## config.mk

```make
export PLATFORM = asap7
export DESIGN_NAME = trax_move_rx
export DESIGN_NICKNAME = d
export VERILOG_FILES = /design/src/rtl/trax_move_rx.sv
export SDC_FILE = /design/constraint.sdc
export NUM_CORES = 1
export LEC_CHECK = 0
export BUFFER_PORTS_ARGS = -buffer_cell BUFx4_ASAP7_75t_R
export CORE_ASPECT_RATIO = 1.2
export CORE_UTILIZATION = 41
export CORNER = BC
export DETAILED_ROUTE_END_ITERATION = 10
export GPL_TIMING_DRIVEN = 0
export PLACE_DENSITY = 0.64
export SLEW_MARGIN = 20
export SYNTH_ARGS = -nofsm -noshare
export SYNTH_HDL_FRONTEND = slang
export SYNTH_SLANG_ARGS = --single-unit
```

## constraint.sdc

```tcl
# times in ps, capacitances in fF
create_clock -name clk -period 362 [get_ports clk]
set_clock_uncertainty 10 [all_clocks]
set_input_delay 54.3 -clock clk [delete_from_list [all_inputs] [get_ports clk]]
set_output_delay 54.3 -clock clk [all_outputs]
set_load 0.5 [all_outputs]
```

## src/rtl/trax_move_rx.sv

```systemverilog
// trax_move_rx: UART receiver and Trax-notation line parser feeding the Trax core.
// Deserialises 8N1 bytes from the referee. Parses move lines "<col><row><tile>\n" into
// {tile[1:0], col[9:0], row[9:0]}. Parses colour lines "W\n" / "B\n".
// Optional macro TRAX_RX_PARITY_EN switches the frame format to 8E1 with a parity check.
module trax_move_rx #(
  parameter int unsigned CLKS_PER_BIT   = 434,
  parameter int unsigned ROW_DIGITS_MAX = 3
) (
  input  logic        clk,
  input  logic        reset,
  input  logic        rx,
  output logic [21:0] move_out,
  output logic        move_valid,
  output logic        color,
  output logic        color_valid,
  output logic        parse_err,
  output logic        frame_err
);

  localparam int unsigned CntW = (CLKS_PER_BIT > 2) ? $clog2(CLKS_PER_BIT) : 1;
  localparam logic [CntW-1:0] CntHalf = CntW'(CLKS_PER_BIT / 2 - 1);
  localparam logic [CntW-1:0] CntFull = CntW'(CLKS_PER_BIT - 1);
  localparam int unsigned DigW = $clog2(ROW_DIGITS_MAX + 1);
  localparam logic [DigW-1:0] DigMax = DigW'(ROW_DIGITS_MAX);

  localparam logic [7:0] ChLf     = 8'h0A;
  localparam logic [7:0] ChCr     = 8'h0D;
  localparam logic [7:0] ChAt     = 8'h40;
  localparam logic [7:0] ChZ      = 8'h5A;
  localparam logic [7:0] ChW      = 8'h57;
  localparam logic [7:0] ChB      = 8'h42;
  localparam logic [7:0] Ch0      = 8'h30;
  localparam logic [7:0] Ch9      = 8'h39;
  localparam logic [7:0] ChPlus   = 8'h2B;
  localparam logic [7:0] ChSlash  = 8'h2F;
  localparam logic [7:0] ChBslash = 8'h5C;

`ifdef TRAX_RX_PARITY_EN
  typedef enum logic [2:0] {UrIdle, UrStart, UrData, UrParity, UrStop} uart_e;
`else
  typedef enum logic [2:0] {UrIdle, UrStart, UrData, UrStop} uart_e;
`endif

  typedef enum logic [2:0] {PsLineStart, PsColorEnd, PsRow, PsMoveEnd, PsDiscard} parse_e;

  // Synchroniser and edge-detect history
  logic rx_meta_q, rx_sync_q, rx_prev_q;

  // UART state
  uart_e           uart_q, uart_d;
  logic [CntW-1:0] cnt_q, cnt_d;
  logic [2:0]      bit_q, bit_d;
  logic [7:0]      shift_q, shift_d;
  logic            byte_stb_q, byte_stb_d;
  logic            frm_bad_q, frm_bad_d;
`ifdef TRAX_RX_PARITY_EN
  logic            par_err_q, par_err_d;
`endif

  // Parser state
  parse_e          ps_q, ps_d;
  logic [9:0]      col_q, col_d;
  logic [9:0]      row_q, row_d;
  logic [DigW-1:0] dig_q, dig_d;
  logic [1:0]      tile_q, tile_d;
  logic            color_pend_q, color_pend_d;
  logic [21:0]     move_out_q, move_out_d;
  logic            move_valid_q, move_valid_d;
  logic            color_q, color_d;
  logic            color_valid_q, color_valid_d;
  logic            parse_err_q, parse_err_d;

  logic [7:0]      rx_byte;
  logic            is_digit;
  logic            is_tile;
  logic [1:0]      tile_code;

  // Two-flop synchroniser plus one delayed copy for falling-edge detection
  always_ff @(posedge clk or negedge reset) begin
    if (!reset) begin
      rx_meta_q <= 1'b1;
      rx_sync_q <= 1'b1;
      rx_prev_q <= 1'b1;
    end else begin
      rx_meta_q <= rx;
      rx_sync_q <= rx_meta_q;
      rx_prev_q <= rx_sync_q;
    end
  end

  // UART bit-timing FSM: start detect, mid-bit sampling, stop/parity check
  always_comb begin
    uart_d     = uart_q;
    cnt_d      = cnt_q;
    bit_d      = bit_q;
    shift_d    = shift_q;
    byte_stb_d = 1'b0;
    frm_bad_d  = 1'b0;
`ifdef TRAX_RX_PARITY_EN
    par_err_d  = par_err_q;
`endif
    unique case (uart_q)
      UrIdle: begin
        if (rx_prev_q && !rx_sync_q) begin
          uart_d = UrStart;
          cnt_d  = '0;
        end
      end
      UrStart: begin
        if (cnt_q == CntHalf) begin
          cnt_d  = '0;
          bit_d  = '0;
          // A high sample mid-start-bit is a glitch, not a frame
          uart_d = rx_sync_q ? UrIdle : UrData;
        end else begin
          cnt_d = cnt_q + 1'b1;
        end
      end
      UrData: begin
        if (cnt_q == CntFull) begin
          cnt_d   = '0;
          shift_d = {rx_sync_q, shift_q[7:1]};
          bit_d   = bit_q + 3'd1;
          if (bit_q == 3'd7) begin
`ifdef TRAX_RX_PARITY_EN
            uart_d = UrParity;
`else
            uart_d = UrStop;
`endif
          end
        end else begin
          cnt_d = cnt_q + 1'b1;
        end
      end
`ifdef TRAX_RX_PARITY_EN
      UrParity: begin
        if (cnt_q == CntFull) begin
          cnt_d     = '0;
          // Even parity: data plus parity bit must XOR to zero
          par_err_d = ^{rx_sync_q, shift_q};
          uart_d    = UrStop;
        end else begin
          cnt_d = cnt_q + 1'b1;
        end
      end
`endif
      UrStop: begin
        if (cnt_q == CntFull) begin
          cnt_d  = '0;
          // Return at mid-stop so a back-to-back start edge is not missed
          uart_d = UrIdle;
`ifdef TRAX_RX_PARITY_EN
          if (rx_sync_q && !par_err_q) byte_stb_d = 1'b1;
          else                         frm_bad_d  = 1'b1;
`else
          if (rx_sync_q) byte_stb_d = 1'b1;
          else           frm_bad_d  = 1'b1;
`endif
        end else begin
          cnt_d = cnt_q + 1'b1;
        end
      end
      default: uart_d = UrIdle;
    endcase
  end

  // UART state registers
  always_ff @(posedge clk or negedge reset) begin
    if (!reset) begin
      uart_q     <= UrIdle;
      cnt_q      <= '0;
      bit_q      <= '0;
      shift_q    <= '0;
      byte_stb_q <= 1'b0;
      frm_bad_q  <= 1'b0;
`ifdef TRAX_RX_PARITY_EN
      par_err_q  <= 1'b0;
`endif
    end else begin
      uart_q     <= uart_d;
      cnt_q      <= cnt_d;
      bit_q      <= bit_d;
      shift_q    <= shift_d;
      byte_stb_q <= byte_stb_d;
      frm_bad_q  <= frm_bad_d;
`ifdef TRAX_RX_PARITY_EN
      par_err_q  <= par_err_d;
`endif
    end
  end

  // shift_q is stable for a whole bit time after the strobe, so it serves as the byte
  assign rx_byte  = shift_q;
  assign is_digit = (rx_byte >= Ch0) && (rx_byte <= Ch9);
  assign is_tile  = (rx_byte == ChPlus) || (rx_byte == ChSlash) || (rx_byte == ChBslash);

  // Tile encoding: '+' -> 01, '/' -> 10, '\' -> 11
  always_comb begin
    tile_code = 2'b00;
    if (rx_byte == ChPlus)   tile_code = 2'b01;
    if (rx_byte == ChSlash)  tile_code = 2'b10;
    if (rx_byte == ChBslash) tile_code = 2'b11;
  end

  // Line parser: one transition per received byte, pulses on the terminating '\n'
  always_comb begin
    ps_d          = ps_q;
    col_d         = col_q;
    row_d         = row_q;
    dig_d         = dig_q;
    tile_d        = tile_q;
    color_pend_d  = color_pend_q;
    move_out_d    = move_out_q;
    color_d       = color_q;
    move_valid_d  = 1'b0;
    color_valid_d = 1'b0;
    parse_err_d   = 1'b0;
    if (frm_bad_q) begin
      // Dropped byte poisons the whole line
      ps_d = PsDiscard;
    end else if (byte_stb_q) begin
      unique case (ps_q)
        PsLineStart: begin
          if (rx_byte == ChW || rx_byte == ChB) begin
            color_pend_d = (rx_byte == ChB);
            ps_d         = PsColorEnd;
          end else if (rx_byte >= ChAt && rx_byte <= ChZ) begin
            col_d = {5'd0, rx_byte[4:0]};
            row_d = '0;
            dig_d = '0;
            ps_d  = PsRow;
          end else if (rx_byte != ChCr && rx_byte != ChLf) begin
            ps_d = PsDiscard;
          end
        end
        PsColorEnd: begin
          if (rx_byte == ChLf) begin
            color_d       = color_pend_q;
            color_valid_d = 1'b1;
            ps_d          = PsLineStart;
          end else if (rx_byte != ChCr) begin
            ps_d = PsDiscard;
          end
        end
        PsRow: begin
          if (is_digit) begin
            if (dig_q == DigMax) begin
              ps_d = PsDiscard;
            end else begin
              row_d = (row_q * 10'd10) + {6'd0, rx_byte[3:0]};
              dig_d = dig_q + 1'b1;
            end
          end else if (is_tile) begin
            if (dig_q == '0) begin
              ps_d = PsDiscard;
            end else begin
              tile_d = tile_code;
              ps_d   = PsMoveEnd;
            end
          end else begin
            ps_d = PsDiscard;
          end
        end
        PsMoveEnd: begin
          if (rx_byte == ChLf) begin
            move_out_d   = {tile_q, col_q, row_q};
            move_valid_d = 1'b1;
            ps_d         = PsLineStart;
          end else if (rx_byte != ChCr) begin
            ps_d = PsDiscard;
          end
        end
        PsDiscard: begin
          if (rx_byte == ChLf) begin
            parse_err_d = 1'b1;
            ps_d        = PsLineStart;
          end
        end
        default: ps_d = PsLineStart;
      endcase
    end
  end

  // Parser and output registers
  always_ff @(posedge clk or negedge reset) begin
    if (!reset) begin
      ps_q          <= PsLineStart;
      col_q         <= '0;
      row_q         <= '0;
      dig_q         <= '0;
      tile_q        <= '0;
      color_pend_q  <= 1'b0;
      move_out_q    <= '0;
      move_valid_q  <= 1'b0;
      color_q       <= 1'b0;
      color_valid_q <= 1'b0;
      parse_err_q   <= 1'b0;
    end else begin
      ps_q          <= ps_d;
      col_q         <= col_d;
      row_q         <= row_d;
      dig_q         <= dig_d;
      tile_q        <= tile_d;
      color_pend_q  <= color_pend_d;
      move_out_q    <= move_out_d;
      move_valid_q  <= move_valid_d;
      color_q       <= color_d;
      color_valid_q <= color_valid_d;
      parse_err_q   <= parse_err_d;
    end
  end

  assign move_out    = move_out_q;
  assign move_valid  = move_valid_q;
  assign color       = color_q;
  assign color_valid = color_valid_q;
  assign parse_err   = parse_err_q;
  assign frame_err   = frm_bad_q;

endmodule
```

Word level (Yosys, flattened, before mapping) --
Index checks and enable logic that the tools add are counted.
Cells by class: equality and inequality tests 32, multiplexer cells 56, $add $sub $neg 4, reduce and logical (&&, ||, !) cells 28, $mul 1, magnitude comparators 4, bitwise operators 4
Operator list (count):
- 2-to-1 mux 3 bit | 19
- 2-to-1 mux 10 bit | 4
- 2-to-1 mux 9 bit | 3
- one-hot mux 9 bit (3 select lines) | 1
- equality test 8 x 7 -> 1 bit, second input constant | 3
- one-hot mux 3 bit (4 select lines) | 2
- one-hot mux 10 bit (2 select lines) | 1
- != test 2 bit, second input constant | 9
- 2-to-1 mux 1 bit | 17
- equality test 8 x 6 -> 1 bit, second input constant | 2
- != test 8 x 4 -> 1 bit, second input constant | 2
- AND reduction 5 bit | 3
- 2-to-1 mux 2 bit | 7
- equality test 3 x 2 -> 1 bit, second input constant | 4
- AND reduction 4 bit | 3
- adder 10 x 4 -> 10 bit | 1
- multiplier 10 x 3 -> 9 bit, second input constant | 1
- adder 9 x 1 -> 9 bit, second input constant | 1
- equality test 9 x 8 -> 1 bit, second input constant | 1
- equality test 9 bit, second input constant | 1
- equality test 8 x 4 -> 1 bit, second input constant | 1
- >= comparator 8 x 6 -> 1 bit, second input constant | 1
- >= comparator 8 x 7 -> 1 bit, second input constant | 1
- less-or-equal comparator 8 x 6 -> 1 bit, second input constant | 1
- 25 further kinds | 40
Word-level totals: bits of input ports 3, logic and storage cells 149, register bits 72

Depth between registers and ports, before layout --
Gate-level depths: netlist (run 1).
depth in word-level cells 8, mapped depth 12, mapped depth without buffers 11

Worst setup path before layout (run 1) --
Ideal clock, no wire load.
path type register to register, start reg row_q[1], end reg row_q[9], clock period less this slack 320.0 ps, cell stages (with the launch flop) 13, data required time 336.5 ps, arrival 294.5 ps, path buffers 1, path slack 42.0 ps, cells stage by stage DFFASRHQNx1 > BUFx2 > XOR2x2 > AND2x2 > FAx1 > INVx1 > FAx1 > OR2x2 > OR3x1 > OA211x2 > XNOR2x2 > XNOR2x2 > OAI22x1
On the way: word-level cells in the longest chain between the ends 5
Ends and longest elaborated chain:
- from (decl) | line 63 | logic [9:0] row_q, row_d;
- from (signal assigned) | line 301 | row_q <= row_d;
- multiplier 10 x 3 -> 9 bit | line 250 | row_d = (row_q * 10'd10) + {6'd0, rx_byte[3:0]};
- adder 10 x 4 -> 10 bit | line 250
- 2-to-1 mux 10 bit | line 247 | if (dig_q == DigMax) begin
- 2-to-1 mux 10 bit | line 246 | if (is_digit) begin
- one-hot mux 10 bit (2 select lines) | line 222 | unique case (ps_q)
Every way passes these cells. The select of a mux whose other input is x is not followed. A chain may end at the register's enable or synchronous reset.

Worst setup path in the final report (run 1) --
start reg row_q[3], end reg row_q[9]
The elaborated chain is that of the path after synthesis.

==> impl_metrics.json, run 1 <==
{
  "routed-via-count": 3887,
  "switching_portion_of_total_power_pct": 33.0,
  "n_fill_cell": 749,
  "max-clock-path-buffers": 2,
  "cts_root_buf": "BUFx4",
  "port_buffers": 24,
  "synthesis_stage_register_bit_count": 71,
  "clock_latency_on_the_worst_skew_pair_ps": 46,
  "worst_hold_path_type": "in2async",
  "criticalPathCategory": "reg2reg",
  "fmax_ghz": 2.97,
  "finish.net_count": 547,
  "yosys_warnings": 1,
  "internal-power_w": 0.000343,
  "drcViolationCount": 0,
  "drt-vias-per-instance": 6.07,
  "grt_first_pass_wirelength_um": 1630,
  "antennaDiodeCount": 0,
  "post-route-min-period_ps": 337,
  "power_frac_comb_pct": 18.7,
  "drive_gt1_share_pct": 32.0,
  "status": "finished, final reports clean",
  "timing.final.crit_share_pct": 93.2,
  "vdd_drop_max_mv": 3.38,
  "leakage_nw": 39.6,
  "timing.max_cap.violations": 0,
  "globalRouteTotalUtil_pct": 6.24,
  "synthDominantAreaCellType": "DFFASRHQNx1",
  "drtPass1Iterations": 3,
  "routedWlPerCell_um": 1.52,
  "pwr-share-seq_pct": 39.0,
  "cts.sinks": 71,
  "largest_net_degree_at_the_start_of_global_routing": 72,
  "final_hold_viol_count": 0,
  "syn_avg_cell_area_um2": 0.141,
  "arrival_time_at_the_worst_endpoint_ps": 359,
  "cp_max_fo": 10,
  "rows": 48,
  "crit_required_ps": 384,
  "critical_path.startpoint_type": "flip-flop",
  "clkSlewWorstSetupHoldPaths_ps": 17,
  "synth.cells.most_frequent": "DFFASRHQNx1, INVx1, NAND2x1",
  "top_routing_layer_used": "M5",
  "finalSetupViolCount": 0,
  "floorplan.die.height_um": 15.3,
  "area.growth.synth_to_final_pct": 17.1,
  "m3RoutedLength_um": 523,
  "post_cts_resized": 0,
  "worst_setup_path_end_kind": "flip-flop",
  "cts_inserted_buffers": 9,
  "route.layer.m2.wl_um": 368,
  "synth.most_common_cell": "DFFASRHQNx1",
  "holdBufCountCts": 1,
  "netlist_top_cells_area": "DFFASRHQNx1, NAND2x1, OA21x2, XNOR2x2, INVx1",
  "dp.final_hpwl_um": 726,
  "drv_slew": 0,
  "route.final.wire_length_um": 974,
  "m4_length_um": 61,
  "iteration_0_drc_markers": 84,
  "routabilityCongestion": 0.559,
  "grt-ovfl-total": 0,
  "cts_htree_levels": 3,
  "postSynth.topFlopCell": "DFFASRHQNx1",
  "post_synth_instance_area_um2": 60.5,
  "clock_tree_from_tritoncts": "built",
  "post_synth_inst_count": 430,
  "ys_async_sr_fraction_pct": 100,
  "holdWs_ps": 12.0,
  "grt_setup_unrepaired": "no",
  "fp.coreArea_um2": 143,
  "die_width_um": 13.1,
  "top_level_ports": 30,
  "max_slew.worst_pin.slew_ps": 153,
  "power_frac_clock_pct": 42.3,
  "dieArea_um2": 200,
  "netlist.area_leader.share_pct": 44.5,
  "initial_core_util_pct": 42.4,
  "power_switching_w": 0.000169,
  "synth_cell_type_count": 40,
  "first_global_vias": 3630,
  "totalNegativeSetupSlack_ps": 0,
  "final_antenna_net_count": 0,
  "postCtsSetupRepairBufs": 0,
  "power-per-cell-area_nw_per_um2": 7230,
  "ys_seq_area_share_pct": 44.5,
  "relSlewSlack_pct": 52.2
}
area by class of cell:
type	instances	area, um^2	share of cell area, %
clock inverters	2	0.146	0.206
inverters	57	2.52	3.56
clock buffers	13	1.63	2.31
multi-input cells	270	28.3	40.0
tie cells	76	3.32	4.69
repair buffers	25	2.52	3.56
well taps	96	2.80	3.95
flip-flops and latches	71	26.9	38.0
plain buffers	30	2.67	3.77
placed cells by master, fill, tap and decap left out, types with 3 or more instances in the layout:
cell,n
OAI21x1,10
AND5x1,4
OR4x1,6
OA21x2,39
FAx1,4
AND3x1,20
TIELOx1,5
INVx1,55
BUFx2,21
AND2x2,15
XNOR2x2,19
XOR2x2,3
AND4x1,7
AOI21x1,6
NAND2x1,50
AO21x1,15
OR5x1,3
NOR2x1,16
TIEHIx1,71
OR3x1,15
DFFASRHQNx1,71
BUFx3,7
OR2x2,15
OAI22x1,6
BUFx4,33
OA211x2,4
layer usage:
metal,up-vias,GRT usage (%)
M7,-,0
M4,23,1.46
M5,0,2.08
M6,0,0
M1,1531,-
M2,2191,13.2
M3,142,13.6
critical path, cell delays in order (launching register included):
cell and delay [ps]:
DFFASRHQNx1 43, BUFx2 29, XOR2x2 32, AND2x2 16, FAx1 21, INVx1 18
FAx1 25, OR2x2 25, OR3x1 20, OA211x2 26, XNOR2x2 22, XNOR2x2 26
OAI22x1 10
state kept, by name (all words and copies together) (netlist names), 3 cells and up:
| signal | count |
|---|---|
| move_out | 17 |
| row_q | 10 |
| cnt_q | 9 |
| rx_byte | 8 |
| col_q | 5 |
| bit_q | 3 |
| ps_q | 3 |
power groups by stage:
stage          clock, W  combinational, W  sequential, W
6_report       0.000217         0.0000958       0.000200
5_1_grt        0.000229          0.000101       0.000200
4_1_cts        0.000222         0.0000961       0.000199
3_5_place_dp          0         0.0000952       0.000204
2_1_floorplan         0         0.0000824       0.000203
3_3_place_gp          0         0.0000948       0.000204
through the flow:
stage               util [%]  total power [W]  std cells  setup slack [ps]  area, um^2
floorplan                  -         0.000286        504              42.0        63.7
global placement        48.3         0.000299        624              27.4        69.0
detailed placement      48.3         0.000300        624              25.9        69.0
CTS                     49.6         0.000517        640              22.2        70.8
global route            49.6         0.000529        640              12.6        70.8
finish                  49.6         0.000512        640              24.8        70.8
path summary, 6_finish.rpt:
check                      slack, ps          end  cells after the start       from
max                               25     row_q[9]                     12   row_q[3]
min                               12  move_out[8]                      1      reset
max reg2reg                       25     row_q[9]                     12   row_q[3]
min reg2reg                       22    rx_sync_q                      1  rx_meta_q
max in group asynchronous        252    rx_prev_q                      1      reset
min in group clk                  13    rx_meta_q                      2         rx
cell families after synthesis:
group / synth area share [%]
xor gates and xnor gates: 6.12
DFF: 44.5
AOI/OAI and AO/OA: 16.0
adders and majority gates: 1.57
other: 0.145
buffers and inverters: 8.58
and+or+nand+nor: 23.1
Note: power is estimated with default switching activity, not from simulation.
==> run 2: changes to the inputs <==
Settings changed: PLACE_DENSITY 0.64 to 0.58.
==> impl_metrics.json, run 2 (synthesis results as in run 1) <==
{
  "clkSlewWorstSetupHoldPaths_ps": 20,
  "cts_inserted_buffers": 9,
  "timing.max_cap.violations": 0,
  "cts_htree_levels": 3,
  "finalInstanceArea_um2": 70.6,
  "largest_net_degree_at_the_start_of_global_routing": 72,
  "critical_path.startpoint_type": "flip-flop",
  "dp.final_hpwl_um": 737,
  "grt_setup_unrepaired": "no",
  "cts.sinks": 71,
  "post_dp_cell_area_um2": 69.0,
  "status": "finished, final reports clean",
  "internal-power_w": 0.000301,
  "drtPass1Iterations": 3,
  "hold_path_startpoint": "rx",
  "relSlewSlack_pct": 56.7,
  "route.layer.m2.wl_um": 394,
  "routedWlPerCell_um": 1.53,
  "finalSetupViolCount": 0,
  "power_switching_w": 0.000189,
  "totalNegativeSetupSlack_ps": 0,
  "dieArea_um2": 200,
  "m3RoutedLength_um": 513,
  "cts_root_buf": "BUFx4",
  "drt-vias-per-instance": 6.00,
  "top_routing_layer_used": "M5",
  "max-clock-path-buffers": 2,
  "criticalPathCategory": "reg2reg",
  "floorplan.die.height_um": 15.3,
  "drive_gt1_share_pct": 32.1,
  "initial_core_util_pct": 42.4,
  "drv_slew": 0,
  "worst_setup_path_end_kind": "flip-flop",
  "globalRouteTotalUtil_pct": 6.38,
  "final_antenna_net_count": 0,
  "postCtsSetupRepairBufs": 0,
  "power_frac_clock_pct": 40.0,
  "clock_tree_from_tritoncts": "built",
  "die_width_um": 13.1,
  "worst_hold_path_type": "in2reg",
  "arrival_time_at_the_worst_endpoint_ps": 362,
  "largest_reg_flops": 17,
  "fmax_ghz": 2.95,
  "routabilityCongestion": 0.542,
  "fp.coreArea_um2": 143,
  "first_global_vias": 3655,
  "leakage_nw": 39.3,
  "routed-via-count": 3849,
  "post-route-min-period_ps": 339,
  "layout_common_cells": "DFFASRHQNx1, TIEHIx1, INVx1, NAND2x1, OA21x2",
  "clock_latency_on_the_worst_skew_pair_ps": 47,
  "timing.final.crit_share_pct": 93.7,
  "rows": 48,
  "finish.net_count": 547,
  "cp_max_fo": 5,
  "worstReg2RegStart": "row_q[1]",
  "antennaDiodeCount": 0,
  "grt-ovfl-total": 0,
  "power-per-cell-area_nw_per_um2": 6940,
  "grt_first_pass_wirelength_um": 1650,
  "area.growth.synth_to_final_pct": 16.8,
  "worst_setup_path_startpoint": "row_q[1]",
  "crit_required_ps": 385,
  "drcViolationCount": 0,
  "pwr-share-seq_pct": 40.6,
  "max_slew.worst_pin.slew_ps": 139,
  "vdd_drop_max_mv": 3.00,
  "finalPower_w": 0.000490,
  "final_hold_viol_count": 0,
  "m4_length_um": 51,
  "switching_portion_of_total_power_pct": 38.6,
  "route.final.wire_length_um": 983,
  "port_buffers": 24,
  "power_frac_comb_pct": 19.5,
  "iteration_0_drc_markers": 101,
  "top_level_ports": 30
}
## run 2: cell type report
class,instances,area [um^2]
repair buffers,25,2.52
multi-input cells,270,28.3
flip-flops and latches,71,26.9
clock buffers,9,0.919
well taps,96,2.80
plain buffers,30,2.67
fillers,759,72.1
tie cells,76,3.32
inverters,57,2.52
clock inverters,7,0.656
## run 2: path summary, 6_finish.rpt
path | to | slack (ps) | cells past startpoint
min reg2reg | rx_sync_q | 22 | 1
min in group asynchronous | move_out[7] | 15 | 1
max | row_q[9] | 23 | 12
max in group asynchronous | rx_prev_q | 259 | 1
max reg2reg | row_q[9] | 23 | 12
min | rx_meta_q | 10 | 2
## run 2: power by group through the flow
stage	Clock [W]	Combinational, W	Sequential, W
2_1_floorplan	0	0.0000824	0.000203
3_3_place_gp	0	0.0000950	0.000204
3_5_place_dp	0	0.0000955	0.000204
4_1_cts	0.000200	0.0000962	0.000199
5_1_grt	0.000208	0.000101	0.000200
6_report	0.000196	0.0000954	0.000199
## run 2: metrics by stage
step / worst slack, ps / utilization (%) / std cells / hold WS, ps
after floorplan: 42.0 / - / 504 / 18.5
after global placement: 28.5 / 48.3 / 624 / 21.6
after detailed placement: 25.4 / 48.3 / 624 / 22.2
after CTS: 22.3 / 49.5 / 641 / 8.91
after global routing: 9.37 / 49.5 / 641 / 7.17
final: 22.8 / 49.5 / 641 / 10.0
## run 2: repair_timing
action / in CTS / in global routing
resized for setup: 0 / 0
hold endpoints to repair: 1 / 0
hold buffers: 1 / 0
## run 2: per-layer routing
metal  vias to the layer above  track usage [%]
M1                        1532                -
M2                        2169             14.2
M3                         123             13.3
M4                          25             1.46
M5                           0             2.10
M6                           0                0
M7                           -                0
## run 2: worst max-delay path, stage by stage, from the launching register on
cell         delay, ps
DFFASRHQNx1         50
BUFx2               27
XOR2x2              27
AND2x2              16
FAx1                22
INVx1               19
FAx1                24
OR2x2               24
OR3x1               20
OA211x2             26
XNOR2x2             22
XNOR2x2             25
OAI22x1             10
==> run 3: changes to the inputs <==
Settings changed: CORE_UTILIZATION 41 to 25, PLACE_DENSITY 0.58 to 0.4, RECOVER_POWER set to 50.
==> impl_metrics.json, run 3 (synthesis results as in run 1) <==
{
  "worst_setup_path_end_kind": "flip-flop",
  "placed_cells": 652,
  "dieArea_um2": 308,
  "rows": 62,
  "max_slew.worst_pin.slew_ps": 277,
  "final_antenna_net_count": 0,
  "max-clock-path-buffers": 2,
  "routabilityCongestion": 0.509,
  "drive_gt1_share_pct": 31.9,
  "worst_setup_path_startpoint": "row_q[3]",
  "drcViolationCount": 0,
  "layout_common_cells": "DFFASRHQNx1, TIEHIx1, INVx1, NAND2x1, OA21x2",
  "worstReg2RegStart": "row_q[3]",
  "largest_reg_flops": 17,
  "port_buffers": 24,
  "internal_reg_to_reg_setup_slack_ps": 22,
  "timing.final.crit_share_pct": 94.0,
  "route.final.wire_length_um": 1090,
  "post_dp_cell_area_um2": 69.8,
  "grt_first_pass_wirelength_um": 1830,
  "cts_inserted_buffers": 9,
  "critical_path.startpoint_type": "flip-flop",
  "clock_tree_from_tritoncts": "built",
  "post-route-min-period_ps": 340,
  "vdd_drop_max_mv": 2.03,
  "routedWlPerCell_um": 1.63,
  "drt-vias-per-instance": 5.79,
  "cts_htree_levels": 3,
  "clock_latency_on_the_worst_skew_pair_ps": 48,
  "n_fill_cell": 1156,
  "clkSlewWorstSetupHoldPaths_ps": 18,
  "timing.max_cap.violations": 0,
  "dp.final_hpwl_um": 813,
  "area.growth.synth_to_final_pct": 18.1,
  "antennaDiodeCount": 0,
  "worstSetupEndpoint": "row_q[9]",
  "cp_max_fo": 10,
  "place_ws_ps": 22.6,
  "fmax_ghz": 2.94,
  "criticalPathCategory": "reg2reg",
  "fp.coreArea_um2": 237,
  "cts.sinks": 71,
  "cts_root_buf": "BUFx4",
  "postCtsSetupRepairBufs": 0,
  "totalNegativeSetupSlack_ps": 0,
  "routed-via-count": 3871,
  "reg2reg_depth": 12,
  "grt_setup_unrepaired": "no",
  "drv_slew": 0,
  "die_width_um": 16.2,
  "holdWs_ps": 11.6,
  "finalSetupViolCount": 0,
  "globalRouteTotalUtil_pct": 4.57,
  "layoutNonFillerInstCount": 669,
  "finish.net_count": 547,
  "initial_core_util_pct": 25.5,
  "largest_net_degree_at_the_start_of_global_routing": 72,
  "grt-ovfl-total": 0,
  "crit_required_ps": 385,
  "power-per-cell-area_nw_per_um2": 6990,
  "final_hold_viol_count": 0,
  "setup_slack_ps": 21.8,
  "status": "finished, final reports clean",
  "finalInstanceArea_um2": 71.5,
  "arrival_time_at_the_worst_endpoint_ps": 363,
  "relSlewSlack_pct": 13.4,
  "floorplan.die.height_um": 19.0,
  "iteration_0_drc_markers": 110,
  "leakage_nw": 39.4,
  "worst_hold_path_type": "in2reg",
  "drtPass1Iterations": 3,
  "regToRegEndpoint": "row_q[9]",
  "top_level_ports": 30,
  "first_global_vias": 3766
}
-- run 3: area by class of cell --
type	count	area [um^2]	area share, %
Multi-Input combinational cell	270	28.3	39.6
Sequential cell	71	26.9	37.7
Tap cell	124	3.62	5.06
Tie cell	76	3.32	4.65
Buffer	30	2.67	3.73
Inverter	57	2.51	3.51
Timing Repair Buffer	25	2.49	3.49
Clock buffer	12	1.30	1.82
Clock inverter	4	0.350	0.490
-- run 3: stage by stage --
step | util, % | power (W)
after floorplan | - | 0.000286
after global placement | 29.5 | 0.000301
after detailed placement | 29.5 | 0.000301
after CTS | 30.2 | 0.000508
after global routing | 30.2 | 0.000522
final | 30.2 | 0.000500
-- run 3: where the power goes --
part / switching, W / leakage, nW / internal (W) / total [W]
Clock: 0.000112 / 1.26 / 0.0000919 / 0.000204
Combinational: 0.0000547 / 30.9 / 0.0000416 / 0.0000963
Sequential: 0.0000129 / 7.17 / 0.000186 / 0.000199
Total: 0.000180 / 39.4 / 0.000320 / 0.000500
-- run 3: critical path: stages (launching register included) --
cell and delay [ps]:
DFFASRHQNx1 43, BUFx2 30, XOR2x2 32, AND2x2 16
FAx1 21, INVx1 18, FAx1 25, OR2x2 25
OR3x1 20, OA211x2 26, XNOR2x2 22, XNOR2x2 25
OAI22x1 10
-- run 3: how the worst min path moves through the flow --
| stage | start | to | slack (ps) | cells past startpoint |
|---|---|---|---|---|
| floorplan | reset | rx_meta_q | 19 | 0 |
| global placement | rx_meta_q | rx_sync_q | 21 | 1 |
| detailed placement | rx_meta_q | rx_sync_q | 21 | 1 |
| CTS | rx | rx_meta_q | 9 | 2 |
| global route | rx | rx_meta_q | 9 | 2 |
| finish | rx | rx_meta_q | 12 | 2 |
-- run 3: repair_timing --
action / 4_1_cts / 5_1_grt
hold buffers: 1 / 0
resized for setup: 0 / 0
endpoints found under the hold margin: 1 / 0
-- run 3: metal layers --
layer | share of wire [%] | vias up | wire, um | track usage (%)
M1 | - | 1532 | - | -
M7 | 0 | - | 0 | 0
M4 | 4.2 | 25 | 46 | 1.09
M6 | 0 | 0 | 0 | 0
M2 | 42 | 2215 | 461 | 10.1
M3 | 51 | 99 | 559 | 9.57
M5 | 2.3 | 0 | 25 | 1.49
